This design was run with modified .lib files in place of the original ASAP7 PDK's. Gate delays, capacitances and power were changed (see the excerpt below), so these are not the results of the original ASAP7. The PDK's .lef, .gds and wire RC files are unchanged.

**config.mk**
```make
export PLATFORM = asap7
export DESIGN_NAME = load_store_unit
export DESIGN_NICKNAME = d
export VERILOG_FILES = /design/src/rtl/load_store_unit.sv
export SDC_FILE = /design/constraint.sdc
export NUM_CORES = 1
export LEC_CHECK = 0
export BUFFER_PORTS_ARGS = -buffer_cell BUFx2_ASAP7_75t_R
export CAP_MARGIN = 20
export CORE_MARGIN = 1
export CORE_UTILIZATION = 50
export CORNER = TC
export DETAILED_ROUTE_END_ITERATION = 10
export GPL_TIMING_DRIVEN = 0
export PLACE_DENSITY = 0.78
export SYNTH_ARGS = -nofsm -noshare
export SYNTH_HDL_FRONTEND = slang
export SYNTH_SLANG_ARGS = --single-unit
export TC_NLDM_LIB_FILES = /design/modified/asap7sc7p5t_AO_RVT_TT_nldm_211120.lib /design/modified/asap7sc7p5t_INVBUF_RVT_TT_nldm_220122.lib /design/modified/asap7sc7p5t_OA_RVT_TT_nldm_211120.lib /design/modified/asap7sc7p5t_SIMPLE_RVT_TT_nldm_211120.lib /design/modified/asap7sc7p5t_SEQ_RVT_TT_nldm_220123.lib
```
**constraint.sdc**
```tcl
# times in ps, capacitances in fF
create_clock -name clock -period 390 [get_ports clock]
set_clock_uncertainty 10 [all_clocks]
set_input_delay 19.5 -clock clock [delete_from_list [all_inputs] [get_ports clock]]
set_output_delay 19.5 -clock clock [all_outputs]
set_load 5 [all_outputs]
```
**src/rtl/load_store_unit.sv**
```systemverilog
// Load/store unit between the MIPS datapath and a word-addressed data memory.
// Optional macro LSU_MISALIGN_TRAP_EN: when defined misaligned half/word requests fault,
// otherwise they are force-aligned and proceed.
module load_store_unit #(
  parameter int unsigned WORD_AW   = 10,
  parameter logic [31:0] BASE_ADDR = 32'h0000_0000
) (
  input  logic               clock,
  input  logic               reset_n,
  input  logic               req_valid,
  output logic               req_ready,
  input  logic               req_we,
  input  logic [1:0]         req_size,
  input  logic               req_unsigned,
  input  logic [31:0]        req_addr,
  input  logic [31:0]        req_wdata,
  output logic               resp_valid,
  output logic [31:0]        resp_rdata,
  output logic               resp_fault,
  output logic               mem_we,
  output logic [WORD_AW-1:0] mem_addr,
  output logic [31:0]        mem_wd,
  input  logic [31:0]        mem_rd
);

  typedef enum logic [1:0] {
    IDLE   = 2'b00,
    ACCESS = 2'b01,
    WRITE  = 2'b10,
    RESP   = 2'b11
  } state_t;

  localparam logic [32:0] WIN_BYTES = 33'd4 << WORD_AW;
  localparam logic [32:0] WIN_END   = {1'b0, BASE_ADDR} + WIN_BYTES;

  state_t               state_r;
  state_t               next_state_s;
  logic                 we_r;
  logic [1:0]           size_r;
  logic                 uns_r;
  logic [1:0]           off_r;
  logic [31:0]          wdata_r;
  logic                 resp_valid_r;
  logic [31:0]          resp_rdata_r;
  logic                 resp_fault_r;
  logic                 mem_we_r;
  logic [WORD_AW-1:0]   mem_addr_r;
  logic [31:0]          mem_wd_r;

  logic                 accept_s;
  logic                 misalign_s;
  logic [31:0]          aligned_addr_s;
  logic                 in_range_s;
  logic                 fault_s;
  logic [31:0]          offset_s;
  logic [WORD_AW-1:0]   word_idx_s;
  logic                 mem_we_next_s;

  // Big-endian lane pick with sign or zero extension.
  function automatic logic [31:0] lane_extract(input logic [31:0] word, input logic [1:0] size,
                                               input logic [1:0] off, input logic uns);
    logic [4:0]  shift_v;
    logic [7:0]  byte_v;
    logic [15:0] half_v;
    logic [31:0] res_v;
    shift_v = 5'd24 - {off, 3'b000};
    byte_v  = 8'(word >> shift_v);
    half_v  = off[1] ? word[15:0] : word[31:16];
    case (size)
      2'b00:   res_v = uns ? {24'd0, byte_v} : {{24{byte_v[7]}}, byte_v};
      2'b01:   res_v = uns ? {16'd0, half_v} : {{16{half_v[15]}}, half_v};
      default: res_v = word;
    endcase
    return res_v;
  endfunction

  // Replace one big-endian lane of word with the low bits of wdata.
  function automatic logic [31:0] lane_merge(input logic [31:0] word, input logic [31:0] wdata,
                                             input logic [1:0] size, input logic [1:0] off);
    logic [4:0]  shift_v;
    logic [31:0] mask_v;
    logic [31:0] res_v;
    shift_v = 5'd24 - {off, 3'b000};
    mask_v  = 32'h0000_00FF << shift_v;
    case (size)
      2'b00:   res_v = (word & ~mask_v) | ({24'd0, wdata[7:0]} << shift_v);
      2'b01:   res_v = off[1] ? {word[31:16], wdata[15:0]} : {wdata[15:0], word[15:0]};
      default: res_v = wdata;
    endcase
    return res_v;
  endfunction

  assign accept_s   = req_valid && (state_r == IDLE);
  assign req_ready  = (state_r == IDLE);
  assign resp_valid = resp_valid_r;
  assign resp_rdata = resp_rdata_r;
  assign resp_fault = resp_fault_r;
  assign mem_we     = mem_we_r;
  assign mem_addr   = mem_addr_r;
  assign mem_wd     = mem_wd_r;

  // Alignment handling: trap on misalignment, or silently clear the low address bits.
  always_comb begin
    misalign_s     = 1'b0;
    aligned_addr_s = req_addr;
`ifdef LSU_MISALIGN_TRAP_EN
    case (req_size)
      2'b01:   misalign_s = req_addr[0];
      2'b10:   misalign_s = (req_addr[1:0] != 2'b00);
      default: misalign_s = 1'b0;
    endcase
`else
    case (req_size)
      2'b01:   aligned_addr_s = {req_addr[31:1], 1'b0};
      2'b10:   aligned_addr_s = {req_addr[31:2], 2'b00};
      default: aligned_addr_s = req_addr;
    endcase
`endif
  end

  // Window check and word index of the request.
  always_comb begin
    in_range_s = ({1'b0, aligned_addr_s} >= {1'b0, BASE_ADDR}) &&
                 ({1'b0, aligned_addr_s} < WIN_END);
    offset_s   = aligned_addr_s - BASE_ADDR;
    word_idx_s = WORD_AW'(offset_s >> 2);
    fault_s    = (req_size == 2'b11) || misalign_s || !in_range_s;
  end

  // State register.
  always_ff @(posedge clock or negedge reset_n) begin
    if (!reset_n) begin
      state_r <= IDLE;
    end else begin
      state_r <= next_state_s;
    end
  end

  // Next-state logic.
  always_comb begin
    next_state_s = state_r;
    case (state_r)
      IDLE: begin
        if (accept_s) begin
          next_state_s = fault_s ? RESP : ACCESS;
        end else begin
          next_state_s = IDLE;
        end
      end
      ACCESS: begin
        if (we_r && (size_r != 2'b10)) begin
          next_state_s = WRITE;
        end else begin
          next_state_s = RESP;
        end
      end
      WRITE:   next_state_s = RESP;
      RESP:    next_state_s = IDLE;
      default: next_state_s = IDLE;
    endcase
  end

  // Write enable for the coming cycle: ACCESS of a word store, or WRITE of a sub-word store.
  always_comb begin
    mem_we_next_s = 1'b0;
    case (state_r)
      IDLE: begin
        if (accept_s && !fault_s && req_we && (req_size == 2'b10)) begin
          mem_we_next_s = 1'b1;
        end else begin
          mem_we_next_s = 1'b0;
        end
      end
      ACCESS: begin
        if (we_r && (size_r != 2'b10)) begin
          mem_we_next_s = 1'b1;
        end else begin
          mem_we_next_s = 1'b0;
        end
      end
      default: mem_we_next_s = 1'b0;
    endcase
  end

  // Request capture, memory port and response registers.
  always_ff @(posedge clock or negedge reset_n) begin
    if (!reset_n) begin
      we_r         <= 1'b0;
      size_r       <= 2'b00;
      uns_r        <= 1'b0;
      off_r        <= 2'b00;
      wdata_r      <= 32'd0;
      resp_valid_r <= 1'b0;
      resp_rdata_r <= 32'd0;
      resp_fault_r <= 1'b0;
      mem_we_r     <= 1'b0;
      mem_addr_r   <= '0;
      mem_wd_r     <= 32'd0;
    end else begin
      resp_valid_r <= (next_state_s == RESP);
      mem_we_r     <= mem_we_next_s;
      case (state_r)
        IDLE: begin
          if (accept_s) begin
            we_r         <= req_we;
            size_r       <= req_size;
            uns_r        <= req_unsigned;
            off_r        <= aligned_addr_s[1:0];
            wdata_r      <= req_wdata;
            resp_fault_r <= fault_s;
            resp_rdata_r <= 32'd0;
            if (!fault_s) begin
              mem_addr_r <= word_idx_s;
              if (req_we && (req_size == 2'b10)) begin
                mem_wd_r <= req_wdata;
              end
            end
          end
        end
        ACCESS: begin
          if (!we_r) begin
            resp_rdata_r <= lane_extract(mem_rd, size_r, off_r, uns_r);
          end else if (size_r != 2'b10) begin
            // The merged word is written from the register during WRITE.
            mem_wd_r <= lane_merge(mem_rd, wdata_r, size_r, off_r);
          end
        end
        RESP: begin
          resp_fault_r <= 1'b0;
          resp_rdata_r <= 32'd0;
        end
        default: begin
        end
      endcase
    end
  end

endmodule

```
**asap7_excerpts/config.mk**
```make
# From asap7/config.mk (excerpt)
# A value set with ?= is a default, which the design's own settings replace.
export DONT_USE_CELLS          = *x1p*_ASAP7* *xp*_ASAP7*
export DONT_USE_CELLS          += SDF* ICG*
export PLACE_DENSITY ?= 0.60
export MIN_ROUTING_LAYER       ?= M2
export MIN_CLK_ROUTING_LAYER   ?= M4
export MAX_ROUTING_LAYER       ?= M7
```
**asap7_excerpts/tech.lef**
```lef
# From asap7/lef/asap7_tech_1x_201209.lef (excerpt)
LAYER M2
  TYPE ROUTING ;
  DIRECTION HORIZONTAL ;
  WIDTH 0.018 ;
  PITCH 0.045 0.036 ;
END M2
LAYER M3
  TYPE ROUTING ;
  DIRECTION VERTICAL ;
  PITCH 0.036 ;
  WIDTH 0.018 ;
END M3
LAYER M4
  TYPE ROUTING ;
  DIRECTION HORIZONTAL ;
  PITCH 0.048 ;
  WIDTH 0.024 ;
END M4
LAYER M5
  TYPE ROUTING ;
  DIRECTION VERTICAL ;
  PITCH 0.048 ;
  WIDTH 0.024 ;
END M5
LAYER M6
  TYPE ROUTING ;
  DIRECTION HORIZONTAL ;
  PITCH 0.064 ;
  WIDTH 0.032 ;
END M6
LAYER M7
  TYPE ROUTING ;
  DIRECTION VERTICAL ;
  PITCH 0.064 ;
  WIDTH 0.032 ;
  TYPE ROUTING ;
  DIRECTION VERTICAL ;
END M7
# From asap7/lef/asap7sc7p5t_28_R_1x_220121a.lef (excerpt)
SITE asap7sc7p5t
  CLASS CORE ;
  SIZE 0.054 BY 0.270 ;
END asap7sc7p5t
```
**asap7_excerpts/setRC.tcl**
```tcl
# From asap7/setRC.tcl (excerpt)
# kohm/um and fF/um, for estimates until the routed wires are extracted.
set_layer_rc -layer M2 -resistance 4.62311E-02 -capacitance 1.84542E-01
set_layer_rc -layer M3 -resistance 3.63251E-02 -capacitance 1.53955E-01
set_layer_rc -layer M4 -resistance 2.03083E-02 -capacitance 1.89434E-01
set_layer_rc -layer M5 -resistance 1.93005E-02 -capacitance 1.71593E-01
set_layer_rc -layer M6 -resistance 1.18619E-02 -capacitance 1.76146E-01
set_layer_rc -layer M7 -resistance 1.25311E-02 -capacitance 1.47030E-01
set_wire_rc -signal -resistance 3.23151E-02 -capacitance 1.73323E-01
set_wire_rc -clock -resistance 5.13971E-02 -capacitance 1.44549E-01
```
**asap7_excerpts/modified/cells.lib**
```liberty
/* modified .lib: these are not the original PDK's values */
/* Excerpt of the modified library that the flow read. It holds, for a selection of cell families,
   the type with the most instances after synthesis of run 1. Some cells of the worst setup path
   after layout of run 1 are included. Some of that path's arcs have their delay table, with only
   the index points near the path's slews and loads. Where several tables fit an arc's edges, the
   slowest sets its delay; tables that set no delay on this path are left out. The other tables are
   samples, cut to their first index points. All files have the units and conditions of the first.
   Other cells, attributes and tables are omitted. */
/* /design/modified/asap7sc7p5t_AO_RVT_TT_nldm_211120.lib (modified) */
library (asap7sc7p5t_AO_RVT_TT_nldm_211120) {
  delay_model : table_lookup;
  capacitive_load_unit (1,ff);
  leakage_power_unit : "1pW";
  time_unit : "1ps";
  voltage_unit : "1V";
  nom_voltage : 0.7;
  lu_table_template (delay_template_7x7_x1) {
    variable_1 : input_net_transition;
    variable_2 : total_output_net_capacitance;
  }
  power_lut_template (power_template_7x7_x1) {
    variable_1 : input_transition_time;
    variable_2 : total_output_net_capacitance;
  }
  cell (AO21x1_ASAP7_75t_R) {
    area : 0.08748;
    leakage_power () {
      value : 194.133;
    }
    pin (Y) {
      direction : output;
      function : "(A1 * A2) + (B)";
      max_capacitance : 46.08;
      timing () {
        related_pin : "A1";
        timing_sense : positive_unate;
        timing_type : combinational;
        cell_rise (delay_template_7x7_x1) {
          index_1 ("5, 10, 20");
          index_2 ("0.72, 1.44, 2.88");
          values ( \
            "19.0162, 22.7486, 29.5307", \
            "20.2798, 24.0104, 30.7863", \
            "22.6008, 26.3353, 33.125" \
          );
        }
      }
      internal_power () {
        related_pin : "B";
        when : "(!A1 * !A2)";
        rise_power (power_template_7x7_x1) {
          index_1 ("5, 10");
          index_2 ("0.72, 1.44");
          values ( \
            "0.100061, 0.104075", \
            "0.0959429, 0.0997296" \
          );
        }
      }
    }
    pin (A1) {
      direction : input;
      capacitance : 0.745074;
    }
    pin (A2) {
      direction : input;
      capacitance : 0.763827;
    }
    pin (B) {
      direction : input;
      capacitance : 0.764788;
    }
  }
}
/* /design/modified/asap7sc7p5t_INVBUF_RVT_TT_nldm_220122.lib (modified) */
library (asap7sc7p5t_INVBUF_RVT_TT_nldm_211120) {
  lu_table_template (delay_template_7x7_x1) {
    variable_1 : input_net_transition;
    variable_2 : total_output_net_capacitance;
  }
  cell (BUFx2_ASAP7_75t_R) {
    area : 0.0729;
    leakage_power () {
      value : 212.825;
    }
    pin (Y) {
      direction : output;
      function : "A";
      max_capacitance : 92.16;
    }
    pin (A) {
      direction : input;
      capacitance : 0.502222;
    }
  }
  cell (BUFx6f_ASAP7_75t_R) {
    area : 0.1458;
    pin (Y) {
      direction : output;
      function : "A";
      max_capacitance : 184.32;
      timing () {
        related_pin : "A";
        timing_sense : positive_unate;
        timing_type : combinational;
        cell_rise (delay_template_7x7_x1) {
          index_1 ("20, 40, 80");
          index_2 ("2.88, 5.76");
          values ( \
            "28.0102, 31.4277", \
            "35.0886, 38.6108", \
            "44.7404, 48.4278" \
          );
        }
      }
    }
    pin (A) {
      direction : input;
      capacitance : 1.1307;
    }
  }
  cell (INVx1_ASAP7_75t_R) {
    area : 0.04374;
    leakage_power () {
      value : 58.8326;
    }
    pin (Y) {
      direction : output;
      function : "!A";
      max_capacitance : 46.08;
    }
    pin (A) {
      direction : input;
      capacitance : 0.570334;
    }
  }
  cell (INVx4_ASAP7_75t_R) {
    area : 0.08748;
    pin (Y) {
      direction : output;
      function : "!A";
      max_capacitance : 184.32;
      timing () {
        related_pin : "A";
        timing_sense : negative_unate;
        timing_type : combinational;
        cell_rise (delay_template_7x7_x1) {
          index_1 ("20, 40");
          index_2 ("2.88, 5.76, 11.52");
          values ( \
            "20.3891, 27.3578, 38.3614", \
            "27.3843, 36.9779, 51.2923" \
          );
        }
      }
    }
    pin (A) {
      direction : input;
      capacitance : 2.14953;
    }
  }
}
/* /design/modified/asap7sc7p5t_OA_RVT_TT_nldm_211120.lib (modified) */
library (asap7sc7p5t_OA_RVT_TT_nldm_211120) {
  lu_table_template (delay_template_7x7_x1) {
    variable_1 : input_net_transition;
    variable_2 : total_output_net_capacitance;
  }
  power_lut_template (power_template_7x7_x1) {
    variable_1 : input_transition_time;
    variable_2 : total_output_net_capacitance;
  }
  cell (OA21x2_ASAP7_75t_R) {
    area : 0.10206;
    leakage_power () {
      value : 168.931;
    }
    pin (Y) {
      direction : output;
      function : "(A1 * B) + (A2 * B)";
      max_capacitance : 92.16;
      timing () {
        related_pin : "B";
        timing_sense : positive_unate;
        timing_type : combinational;
        when : "(A1 * !A2)";
        cell_rise (delay_template_7x7_x1) {
          index_1 ("20, 40");
          index_2 ("1.44, 2.88, 5.76");
          values ( \
            "33.5591, 38.4403, 46.9276", \
            "38.9626, 43.9032, 52.4648" \
          );
        }
      }
      internal_power () {
        related_pin : "B";
        when : "(!A1 * A2)";
        rise_power (power_template_7x7_x1) {
          index_1 ("5, 10, 20");
          index_2 ("1.44, 2.88");
          values ( \
            "0.185363, 0.19432", \
            "0.181411, 0.190098", \
            "0.176945, 0.180967" \
          );
        }
      }
    }
    pin (A1) {
      direction : input;
      capacitance : 0.732183;
    }
    pin (A2) {
      direction : input;
      capacitance : 0.772056;
    }
    pin (B) {
      direction : input;
      capacitance : 0.755903;
    }
  }
}
/* /design/modified/asap7sc7p5t_SIMPLE_RVT_TT_nldm_211120.lib (modified) */
library (asap7sc7p5t_SIMPLE_RVT_TT_nldm_211120) {
  lu_table_template (delay_template_7x7_x1) {
    variable_1 : input_net_transition;
    variable_2 : total_output_net_capacitance;
  }
  cell (AND2x2_ASAP7_75t_R) {
    area : 0.08748;
    leakage_power () {
      value : 227.675;
    }
    pin (Y) {
      direction : output;
      function : "(A * B)";
      max_capacitance : 92.16;
      timing () {
        related_pin : "A";
        timing_sense : positive_unate;
        timing_type : combinational;
        cell_rise (delay_template_7x7_x1) {
          index_1 ("5, 10, 20");
          index_2 ("1.44, 2.88, 5.76");
          values ( \
            "22.7611, 26.9582, 34.2503", \
            "24.1799, 28.3643, 35.6845", \
            "26.8839, 31.0612, 38.3627" \
          );
        }
      }
    }
    pin (A) {
      direction : input;
      capacitance : 0.560658;
    }
    pin (B) {
      direction : input;
      capacitance : 0.610534;
    }
  }
  cell (NAND2x1_ASAP7_75t_R) {
    area : 0.08748;
    leakage_power () {
      value : 82.112;
    }
    pin (Y) {
      direction : output;
      function : "(!A) + (!B)";
      max_capacitance : 46.08;
    }
    pin (A) {
      direction : input;
      capacitance : 0.910968;
    }
    pin (B) {
      direction : input;
      capacitance : 0.911105;
    }
  }
  cell (NAND2x2_ASAP7_75t_R) {
    area : 0.1458;
    pin (Y) {
      direction : output;
      function : "(!A) + (!B)";
      max_capacitance : 92.16;
      timing () {
        related_pin : "B";
        timing_sense : negative_unate;
        timing_type : combinational;
        cell_rise (delay_template_7x7_x1) {
          index_1 ("20, 40");
          index_2 ("1.44, 2.88");
          values ( \
            "22.0593, 27.7477", \
            "29.4959, 37.1401" \
          );
        }
        cell_fall (delay_template_7x7_x1) {
          index_1 ("10, 20, 40");
          index_2 ("1.44, 2.88, 5.76");
          values ( \
            "13.5794, 17.1695, 24.0786", \
            "17.0014, 21.7703, 29.3252", \
            "21.3886, 27.9887, 38.2743" \
          );
        }
      }
    }
    pin (A) {
      direction : input;
      capacitance : 1.76829;
    }
    pin (B) {
      direction : input;
      capacitance : 1.87636;
    }
  }
  cell (NOR2x1_ASAP7_75t_R) {
    area : 0.08748;
    leakage_power () {
      value : 121.453;
    }
    pin (Y) {
      direction : output;
      function : "(!A * !B)";
      max_capacitance : 46.08;
      timing () {
        related_pin : "A";
        timing_sense : negative_unate;
        timing_type : combinational;
        cell_rise (delay_template_7x7_x1) {
          index_1 ("5, 10, 20");
          index_2 ("0.72, 1.44, 2.88");
          values ( \
            "11.7751, 15.3347, 22.3472", \
            "13.6828, 17.2705, 24.3194", \
            "16.7116, 20.7038, 27.7905" \
          );
        }
      }
    }
    pin (A) {
      direction : input;
      capacitance : 0.89121;
    }
    pin (B) {
      direction : input;
      capacitance : 0.90529;
    }
  }
  cell (OR3x1_ASAP7_75t_R) {
    area : 0.08748;
    leakage_power () {
      value : 137.313;
    }
    pin (Y) {
      direction : output;
      function : "(A) + (B) + (C)";
      max_capacitance : 46.08;
    }
    pin (A) {
      direction : input;
      capacitance : 0.715726;
    }
    pin (B) {
      direction : input;
      capacitance : 0.669205;
    }
    pin (C) {
      direction : input;
      capacitance : 0.669551;
    }
  }
  cell (OR4x1_ASAP7_75t_R) {
    area : 0.10206;
    pin (Y) {
      direction : output;
      function : "(A) + (B) + (C) + (D)";
      max_capacitance : 46.08;
      timing () {
        related_pin : "A";
        timing_sense : positive_unate;
        timing_type : combinational;
        cell_fall (delay_template_7x7_x1) {
          index_1 ("10, 20");
          index_2 ("1.44, 2.88, 5.76");
          values ( \
            "55.6534, 65.7015, 82.4731", \
            "59.209, 69.2173, 86.0072" \
          );
        }
      }
    }
    pin (A) {
      direction : input;
      capacitance : 0.721372;
    }
    pin (B) {
      direction : input;
      capacitance : 0.667745;
    }
    pin (C) {
      direction : input;
      capacitance : 0.66281;
    }
    pin (D) {
      direction : input;
      capacitance : 0.686351;
    }
  }
  cell (TIEHIx1_ASAP7_75t_R) {
    area : 0.04374;
    leakage_power () {
      value : 1.16619;
    }
    pin (H) {
      direction : output;
      function : "1";
    }
  }
}
/* /design/modified/asap7sc7p5t_SEQ_RVT_TT_nldm_220123.lib (modified) */
library (asap7sc7p5t_SEQ_RVT_TT_nldm_220123) {
  lu_table_template (delay_template_7x7) {
    variable_1 : input_net_transition;
    variable_2 : total_output_net_capacitance;
  }
  power_lut_template (passive_power_template_7x1) {
    variable_1 : input_transition_time;
  }
  cell (DFFASRHQNx1_ASAP7_75t_R) {
    area : 0.37908;
    leakage_power () {
      value : 300.097;
    }
    pin (QN) {
      direction : output;
      function : "IQN";
      max_capacitance : 46.08;
      timing () {
        related_pin : "CLK";
        timing_sense : non_unate;
        timing_type : rising_edge;
        cell_rise (delay_template_7x7) {
          index_1 ("20, 40");
          index_2 ("0.72, 1.44");
          values ( \
            "67.6393, 73.882", \
            "74.3342, 80.5578" \
          );
        }
      }
    }
    pin (CLK) {
      direction : input;
      capacitance : 0.634172;
      internal_power () {
        when : "(!D * !RESETN * !SETN * !QN)";
        rise_power (passive_power_template_7x1) {
          index_1 ("5, 10");
          values ( \
            "0.259004, 0.256185" \
          );
        }
      }
    }
    pin (D) {
      direction : input;
      capacitance : 0.7695;
    }
    pin (RESETN) {
      direction : input;
      capacitance : 1.01351;
    }
    pin (SETN) {
      direction : input;
      capacitance : 1.47885;
    }
    ff (IQN,IQNN) {
      clear : "!SETN";
      clocked_on : "CLK";
      next_state : "!D";
      preset : "!RESETN";
    }
  }
}
```
The following results are with the modified .lib, not the original.
Word-level counts from Yosys, hierarchy flattened
Index checks and enable logic that the tools add are counted.
- input bits: 103
- word-level logic and storage cells: 80
- register bits after elaboration: 117
- bitwise operators: 4
- equal/unequal tests: 15
- shift-type cells: 3
- muxes and demuxes: 25
- add/sub/neg operators: 1
- order comparisons: 1
- reductions and logical operators: 19
- operator list (operator ; number):
    32-bit 2-to-1 mux ; 10
    32-bit case mux with 2 select lines ; 3
    32-bit case mux with 3 select lines ; 1
    32-bit bitwise AND ; 1
    32-bit by 13-bit less-than comparator with 1-bit output, second input constant ; 1
    32-bit inverter ; 1
    32-bit OR ; 1
    8-bit by 5-bit << shifter with 32-bit output ; 1
    8-bit by 5-bit << shifter with 32-bit output, first input constant ; 1
    32-bit by 5-bit >> shifter with 8-bit output ; 1
    16-bit 2-to-1 mux ; 1
    2-bit equality test, second input constant ; 5
    2-bit inequality test, second input constant ; 5
    2-bit case mux with 4 select lines ; 1
    2-bit by 1-bit equality test with 1-bit output, second input constant ; 3
    1-bit logical AND ; 6
    3-bit AND reduction ; 2
    6-bit AND reduction ; 1
    5-bit subtractor, first input constant ; 1
    2-bit logical NOT ; 2
    1-bit 2-to-1 mux ; 4
    2-bit 2-to-1 mux ; 2
    2-bit by 1-bit inequality test with 1-bit output, second input constant ; 2
    1-bit case mux with 2 select lines ; 2
    7 further kinds ; 10

Depth between registers and ports, before layout
Gate-level depths: netlist of run 1.
- depth in word-level cells: 11
- depth in mapped cells: 8

Worst setup path after synthesis of run 1
OpenSTA, ideal clock, no wires.
- path kind: register to register
- start point: reg state_r[0]
- end point: reg mem_wd_r[10], in the netlist mem_wd[10]
- arrival: 415.4 ps
- buffers on the path: 2
- period minus slack after synthesis: 458.0 ps
- slack: -68.0 ps
- cell stages (with the launch flop): 9
- required time: 347.4 ps
- cells stage by stage: DFFASRHQNx1 > BUFx6f > NAND2x2 > INVx3 > NAND2x2 > OAI21x1 > NAND2x2 > BUFx3 > AO32x1
- longest elaborated chain between the ends: 4
- elaborated cells between the ends (all ways): 11
- RTL lines (element ; RTL line ; text):
    from (decl) ; 36 ; state_t state_r;
    from (signal assigned) ; 135 ; state_r <= next_state_s;
    2-bit logical NOT (*) ; -- ;
    named net req_ready ; 11 ; output logic req_ready,
    1-bit logical AND ; 93 ; assign accept_s = req_valid && (state_r == IDLE);
    2-bit by 1-bit inequality test with 1-bit output (no line) ; -- ;
    6-bit AND reduction (no line) ; -- ;
    to (signal assigned) ; 215 ; mem_wd_r <= req_wdata;
    to (signal assigned) ; 225 ; mem_wd_r <= lane_merge(mem_rd, wdata_r, size_r, off_r);
    to (decl) ; 48 ; logic [31:0] mem_wd_r;
Mark *: on every way through the listed nets, which the timed path passes. The rest lies on a longest branch.
A chain may end at the register's enable or synchronous reset.

Final worst setup path of run 1
- start point: reg state_r[0]
- end point: reg mem_addr_r[1], in the netlist mem_addr[1]
- longest elaborated chain between the ends: 3
- RTL lines (element ; RTL line ; text):
    2-bit logical NOT (*) ; 93, 202 ;
    1-bit logical AND ; 93 ;
    3-bit AND reduction (no line) (*) ; -- ;
    to (signal assigned) ; 213 ; mem_addr_r <= word_idx_s;
    to (decl) ; 47 ; logic [WORD_AW-1:0] mem_addr_r;
Mark *: on every way between the ends. The rest lies on a longest branch, timed or not.

Cells and area after synthesis of run 1, for the excerpt's cell types
- cells by type (cell ; number ; area of all instances (um^2)):
    DFFASRHQNx1 ; 117 ; 44.352
    INVx1 ; 113 ; 4.943
    AO21x1 ; 75 ; 6.561
    OA21x2 ; 62 ; 6.328
    BUFx2 ; 62 ; 4.520
    AND2x2 ; 50 ; 4.374
    NOR2x1 ; 44 ; 3.849
    OR3x1 ; 25 ; 2.187
    NAND2x1 ; 23 ; 2.012
    OR4x1 ; 7 ; 0.714
    NAND2x2 ; 3 ; 0.437
    BUFx6f ; 2 ; 0.292
    TIEHIx1 ; 1 ; 0.044
    other types (16) ; 195 ; 22.949
    all cells ; 779 ; 103.562

Slew, load and delay along the final worst setup path of run 1
Loads are pin plus wire capacitance. Wire resistance can move a delay away from a plain table lookup.
- path kind: register to register
- clock arrival at the launching flip-flop: 123.9 ps
- arc by arc (cell ; timing arc ; transitions ; wire delay to the input (ps) ; slew at the input (ps) ; fanout ; load capacitance (fF) ; arc delay (ps)):
    DFFASRHQNx1 ; CLK -> QN ; rise -> rise ; 0.0 ; 25.3 ; 1 ; 1.37 ; 75.0
    BUFx6f ; A -> Y ; rise -> rise ; 0.1 ; 30.5 ; 4 ; 4.43 ; 33.4
    NAND2x2 ; B -> Y ; rise -> fall ; 0.7 ; 16.8 ; 2 ; 3.34 ; 21.4
    INVx4 ; A -> Y ; fall -> rise ; 0.3 ; 25.9 ; 2 ; 3.19 ; 23.1
    NAND2x2 ; B -> Y ; rise -> fall ; 0.6 ; 26.1 ; 2 ; 3.43 ; 25.1
    BUFx6f ; A -> Y ; fall -> fall ; 0.2 ; 29.9 ; 4 ; 4.10 ; 35.6
    OR4x1 ; A -> Y ; fall -> fall ; 0.8 ; 14.7 ; 3 ; 3.45 ; 70.4
    BUFx6f ; A -> Y ; fall -> fall ; 0.5 ; 51.6 ; 5 ; 10.42 ; 49.1
    NAND2x2 ; B -> Y ; fall -> rise ; 1.2 ; 27.9 ; 1 ; 1.12 ; 23.5
    OA21x2 ; B -> Y ; rise -> rise ; 0.1 ; 33.4 ; 1 ; 1.39 ; 37.0
- arrival: 522.2 ps
- required time: 480.2 ps
- slack: -41.9 ps

The following results are with the modified .lib, not the original.
==> results.cfg, run 1 <==
[worst_setup_path]
endpoint_kind = flop
crit_required_ps = 480
crit_type = flop to flop
worstPathArrival_ps = 522
start_kind = flop
crit_fanout = 5
crit_path_start = state_r[0]
reg2reg_from = state_r[0]

[run_status]
outcome = finished with violations
violations = setup timing

[grt]
grt.total_usage = 0.1525
grt_max_degree = 47
grt_pass1_wl_um = 5088
grt_overflow_total = 0
grt_pass1_vias = 9745

[placed_design]
port_buffers = 178
place_hpwl_um = 2263
post-place-ws_ps = -120.8
place_area_um2 = 126.6
place_congestion = 0.6176

[logic_synthesis]
ys_seq_elements = 117
yosysUniqueCellTypes = 29
syn_area_um2 = 103.6
yosys.area.top_type = DFFASRHQNx1
synth_top_area_frac = 0.4283
ys.warnings.count = 1
seq_area_frac_synth = 0.4283
synth_cells = 779
synth.area.top_cells = DFFASRHQNx1 43%, AO21x1 6.3%, OA21x2 6.1%
syn_area_per_cell_um2 = 0.1329

[floorplanning]
fp.coreArea_um2 = 205.5
die_width_um = 16.39
rows = 53
ios = 181
die_y_um = 16.39
initial_core_util = 0.5038
die-area_um2 = 268.7

[drt]
route.m4.wl_um = 582
m3WireLength_um = 1806
wl_per_cell_um = 2.324
m2Wirelength_um = 999
drtAntennaViolNets = 0
drtIter0Drc = 228
wirelength_um = 3481
vias = 10720
vias_per_cell = 7.158
drc = 0
drt-pass1-iter-count = 4

[final_layout]
design_area_um2 = 155.8
fill_cells = 908
utilization = 0.7582
diodes = 0
final_cell_mix = 464 x BUFx2, 117 x DFFASRHQNx1, 117 x TIEHIx1, 110 x INVx1, 75 x AO21x1
final_common_cell = BUFx2
drive_gt1_frac = 0.5187
syn2layout_area_growth_pct = 50.49
fin_nets = 1482

[clock_network]
cts_made_buffers = 17
htree_levels = 4
root_buffer = BUFx4
cts_tree = done
clk_latency_ps = 125
clock_path_buffers = 2
clock-sinks = 117
clk_pin_slew_worst_paths_ps = 25

[timing]
grt_setup_unrepaired = yes
fin_crit_ps = 431.9
finalMaxSlewViolations = 0
relSlewSlack = 0.5870
hold_violations = 0
finalSetupViolCount = 64
tightest_slew_ps = 132.2
fmax_mhz = 2315
fin_ws_ps = -41.94
fin_crit_sh = 1.108
holdWs_ps = 3.451

[min_path]
min_from = mem_rd[1]
worstHoldPathType = primary input to flop

[power_and_ir_drop]
p_leak_nw = 172.2
total_power_mw = 2.915
p_per_area_mw_per_mm2 = 18700
max-vdd-ir-drop_mv = 6.323

[run]
drv_cap = 0
-- worst paths after layout --
| path | endpoint | slack [ps] | cells past startpoint |
|---|---|---|---|
| worst max-delay path | mem_addr[1] | -42 | 9 |
| worst min-delay path | resp_rdata[1] | 3 | 6 |
| worst max register to register | mem_addr[1] | -42 | 9 |
| worst min register to register | mem_wd[16] | 61 | 1 |
| max in group asynchronous | mem_wd[9] | 271 | 6 |
| min in group asynchronous | mem_wd[28] | 23 | 6 |
-- power by group --
| group | internal [mW] | total, mW | switching [mW] | leakage, nW |
|---|---|---|---|---|
| clock network | 0.283 | 0.484 | 0.201 | 11.4 |
| registers | 0.526 | 0.607 | 0.0809 | 20.4 |
| logic | 0.809 | 1.82 | 1.01 | 140 |
| total | 1.62 | 2.91 | 1.30 | 172 |
-- cell usage after synthesis, drive strengths merged --
master	n
AO21	75
AND2	50
OAI22	7
AOI22	4
AND3	33
TIEHI	1
OR3	25
AOI21	3
BUF	69
OA211	10
AO221	11
OR2	3
DFFASRHQN	117
INV	115
AO22	25
OR5	11
AO32	54
OAI21	18
OR4	7
NAND2	26
AO33	1
NOR2	44
AO222	8
OA21	62
-- cell type report --
class / count / area [µm²] / share of cell area
multi-input combinational: 477 / 49.66 / 0.3186
sequential: 117 / 44.35 / 0.2846
timing repair buffer: 467 / 35.87 / 0.2301
buffer: 67 / 6.532 / 0.04191
inverter: 115 / 5.234 / 0.03359
tie: 117 / 5.118 / 0.03284
clock buffer: 21 / 4.097 / 0.02629
tap: 106 / 3.091 / 0.01983
clock inverter: 11 / 1.895 / 0.01216
-- worst max-delay path, stage by stage (launching register included) --
cell and delay, ps:
DFFASRHQNx1 75, BUFx6f 33, NAND2x2 21, INVx4 23, NAND2x2 25, BUFx6f 36, OR4x1 70, BUFx6f 49
NAND2x2 24, OA21x2 37
-- sequential cells by signal (all words and copies together), names as in the netlist --
name        count
resp_valid      1
state_r         2
we_r            1
wdata_r        32
mem_addr       10
resp_rdata     32
resp_fault      1
uns_r           1
size_r          2
mem_we          1
off_r           2
mem_wd         32
-- cells by family after synthesis --
kind of cell	after synthesis	share of synthesized area
flip-flops	117	0.4283
AND/OR/NAND/NOR	199	0.1739
buffers and inverters	184	0.09968
other	1	0.0004224
AO/OA/AOI/OAI	278	0.2978
-- routing by layer --
metal	share of wire	GRT usage	vias to the layer above
M5	0.026	0.03095	2
M3	0.52	0.3255	1095
M1	-	-	3832
M6	0	0	0
M2	0.29	0.3340	5674
M4	0.17	0.05274	120
M7	0	0	-
-- stage by stage --
step	instances	TNS [ps]
after CTS	1478	-1073
after detailed placement	1181	-4354
after floorplan	895	-2069
after global routing	1498	-2257
final	1498	-1688
after global placement	1179	-6330
-- repair_timing --
item / CTS / global route
pin swaps: 8 / 5
setup endpoints to repair: 76 / 103
setup buffers: 18 / 8
endpoints found under the hold margin: 232 / 9
hold buffers: 247 / 9
cloned: 2 / 3
Note: power is estimated with default switching activity, not from simulation.
==> run 2: changes to the inputs <==
MAX_ROUTING_LAYER = M5   (was default)
The following results are with the modified .lib, not the original.
==> results.cfg, run 2 (synthesis results as in run 1) <==
[final_layout]
seq_area_um2 = 44.35
diodes = 0
final_common_cell = BUFx2
drive_gt1_frac = 0.5183
final_cell_mix = 459 x BUFx2, 117 x DFFASRHQNx1, 117 x TIEHIx1, 110 x INVx1, 75 x AO21x1
fill_cells = 917
multiInputGateArea_um2 = 49.86
design_area_um2 = 156.0
syn2layout_area_growth_pct = 50.63
fin_nets = 1481

[run_status]
violations = setup timing
outcome = finished with violations

[floorplanning]
die_y_um = 16.39
initial_core_util = 0.5038
die-area_um2 = 268.7
fp.coreArea_um2 = 205.5
die_width_um = 16.39
rows = 53
ios = 181

[timing]
timing.setup.tns_ps = -1704
tightest_slew_ps = 130.1
grt_setup_unrepaired = yes
fin_crit_sh = 1.093
finalMaxSlewViolations = 0
fmax_mhz = 2347
hold_violations = 0
fin_ws_ps = -36.11
relSlewSlack = 0.5936
fin_crit_ps = 426.1
finalSetupViolCount = 64

[drt]
wl_per_cell_um = 2.339
drc = 0
m3WireLength_um = 1778
drtIter0Drc = 309
drt-pass1-iter-count = 4
top_layer_used = M5
vias = 10850
vias_per_cell = 7.247
wirelength_um = 3502
drtAntennaViolNets = 0
route.m4.wl_um = 580
m2Wirelength_um = 1037

[grt]
grt_max_degree = 47
grt_pass1_wl_um = 5169
grt_pass1_vias = 9887
grt_overflow_total = 0
grt.total_usage = 0.2023

[clock_network]
clock_path_buffers = 2
clock-sinks = 117
cts_made_buffers = 17
root_buffer = BUFx4
htree_levels = 4
cts_tree = done
clk_latency_ps = 124
clk_pin_slew_worst_paths_ps = 25

[worst_setup_path]
start_kind = flop
crit_path_start = state_r[0]
crit_required_ps = 480
endpoint = mem_addr[1]
crit_type = flop to flop
r2r.worst_path.cells = 9
reg2reg_from = state_r[0]
rr_endpoint = mem_addr[1]
crit_fanout = 5
endpoint_kind = flop
worstPathArrival_ps = 516
r2r_slack_ps = -36

[power_and_ir_drop]
total_power_mw = 2.930
max-vdd-ir-drop_mv = 6.252
p_leak_nw = 173.0
p_per_area_mw_per_mm2 = 18780

[placed_design]
place_area_um2 = 126.6
post-place-ws_ps = -120.9
place_congestion = 0.6869
place_hpwl_um = 2263
port_buffers = 178

[run]
drv_cap = 0

[min_path]
worstHoldPathType = primary input to flop
[run 2: how the worst min path moves through the flow]
stage	from	end	slack, ps	depth (start not counted)
4_1_cts	req_wdata[2]	mem_wd[2]	-0.5	5
6_report	req_wdata[10]	mem_wd[10]	3	5
3_3_place_gp	req_unsigned	uns_r	45	2
5_1_grt	req_wdata[6]	mem_wd[6]	1	5
3_5_place_dp	reset_n	mem_we	28	1
2_1_floorplan	reset_n	mem_addr[0]	-16	0
[run 2: stage by stage]
stage          std cells  hold slack [ps]  utilization
3_5_place_dp        1181            27.57       0.6160
2_1_floorplan        895           -15.90            -
3_3_place_gp        1179            44.71       0.6114
6_report            1497            2.528       0.7589
5_1_grt             1497            1.360       0.7589
4_1_cts             1486          -0.4678       0.7526
[run 2: per-layer routing]
layer  vias up  track usage
M1        3837            -
M2        5728       0.3415
M3        1157       0.3319
M4         127      0.04919
M5           0      0.03401
M6           0            -
M7           -            -
[run 2: report_power, final]
group          total, mW  internal, mW  switching [mW]
clock              0.483         0.283           0.200
combinational       1.84         0.817            1.02
sequential         0.607         0.526          0.0809
[run 2: repair_timing]
item                                    CTS  global route
pin swaps                                15             5
endpoints found under the setup margin   76            93
hold buffers                            248             4
endpoints found under the hold margin   232             4
setup buffers                            25             4
cloned                                    3             3
[run 2: layout make-up]
class,instances,area share
Tap cell,106,0.01981
Clock buffer,21,0.02626
Timing Repair Buffer,465,0.2300
Inverter,115,0.03365
Tie cell,117,0.03281
Multi-Input combinational cell,479,0.3197
Buffer,66,0.04131
Clock inverter,11,0.01215
Sequential cell,117,0.2843
[run 2: worst max-delay path: stages (launching register included)]
cell	delay [ps]
DFFASRHQNx1	74
BUFx6f	33
NAND2x2	20
INVx4	21
NAND2x2	25
BUFx6f	35
OR4x1	70
BUFx6f	49
NAND2x2	24
OA21x2	38
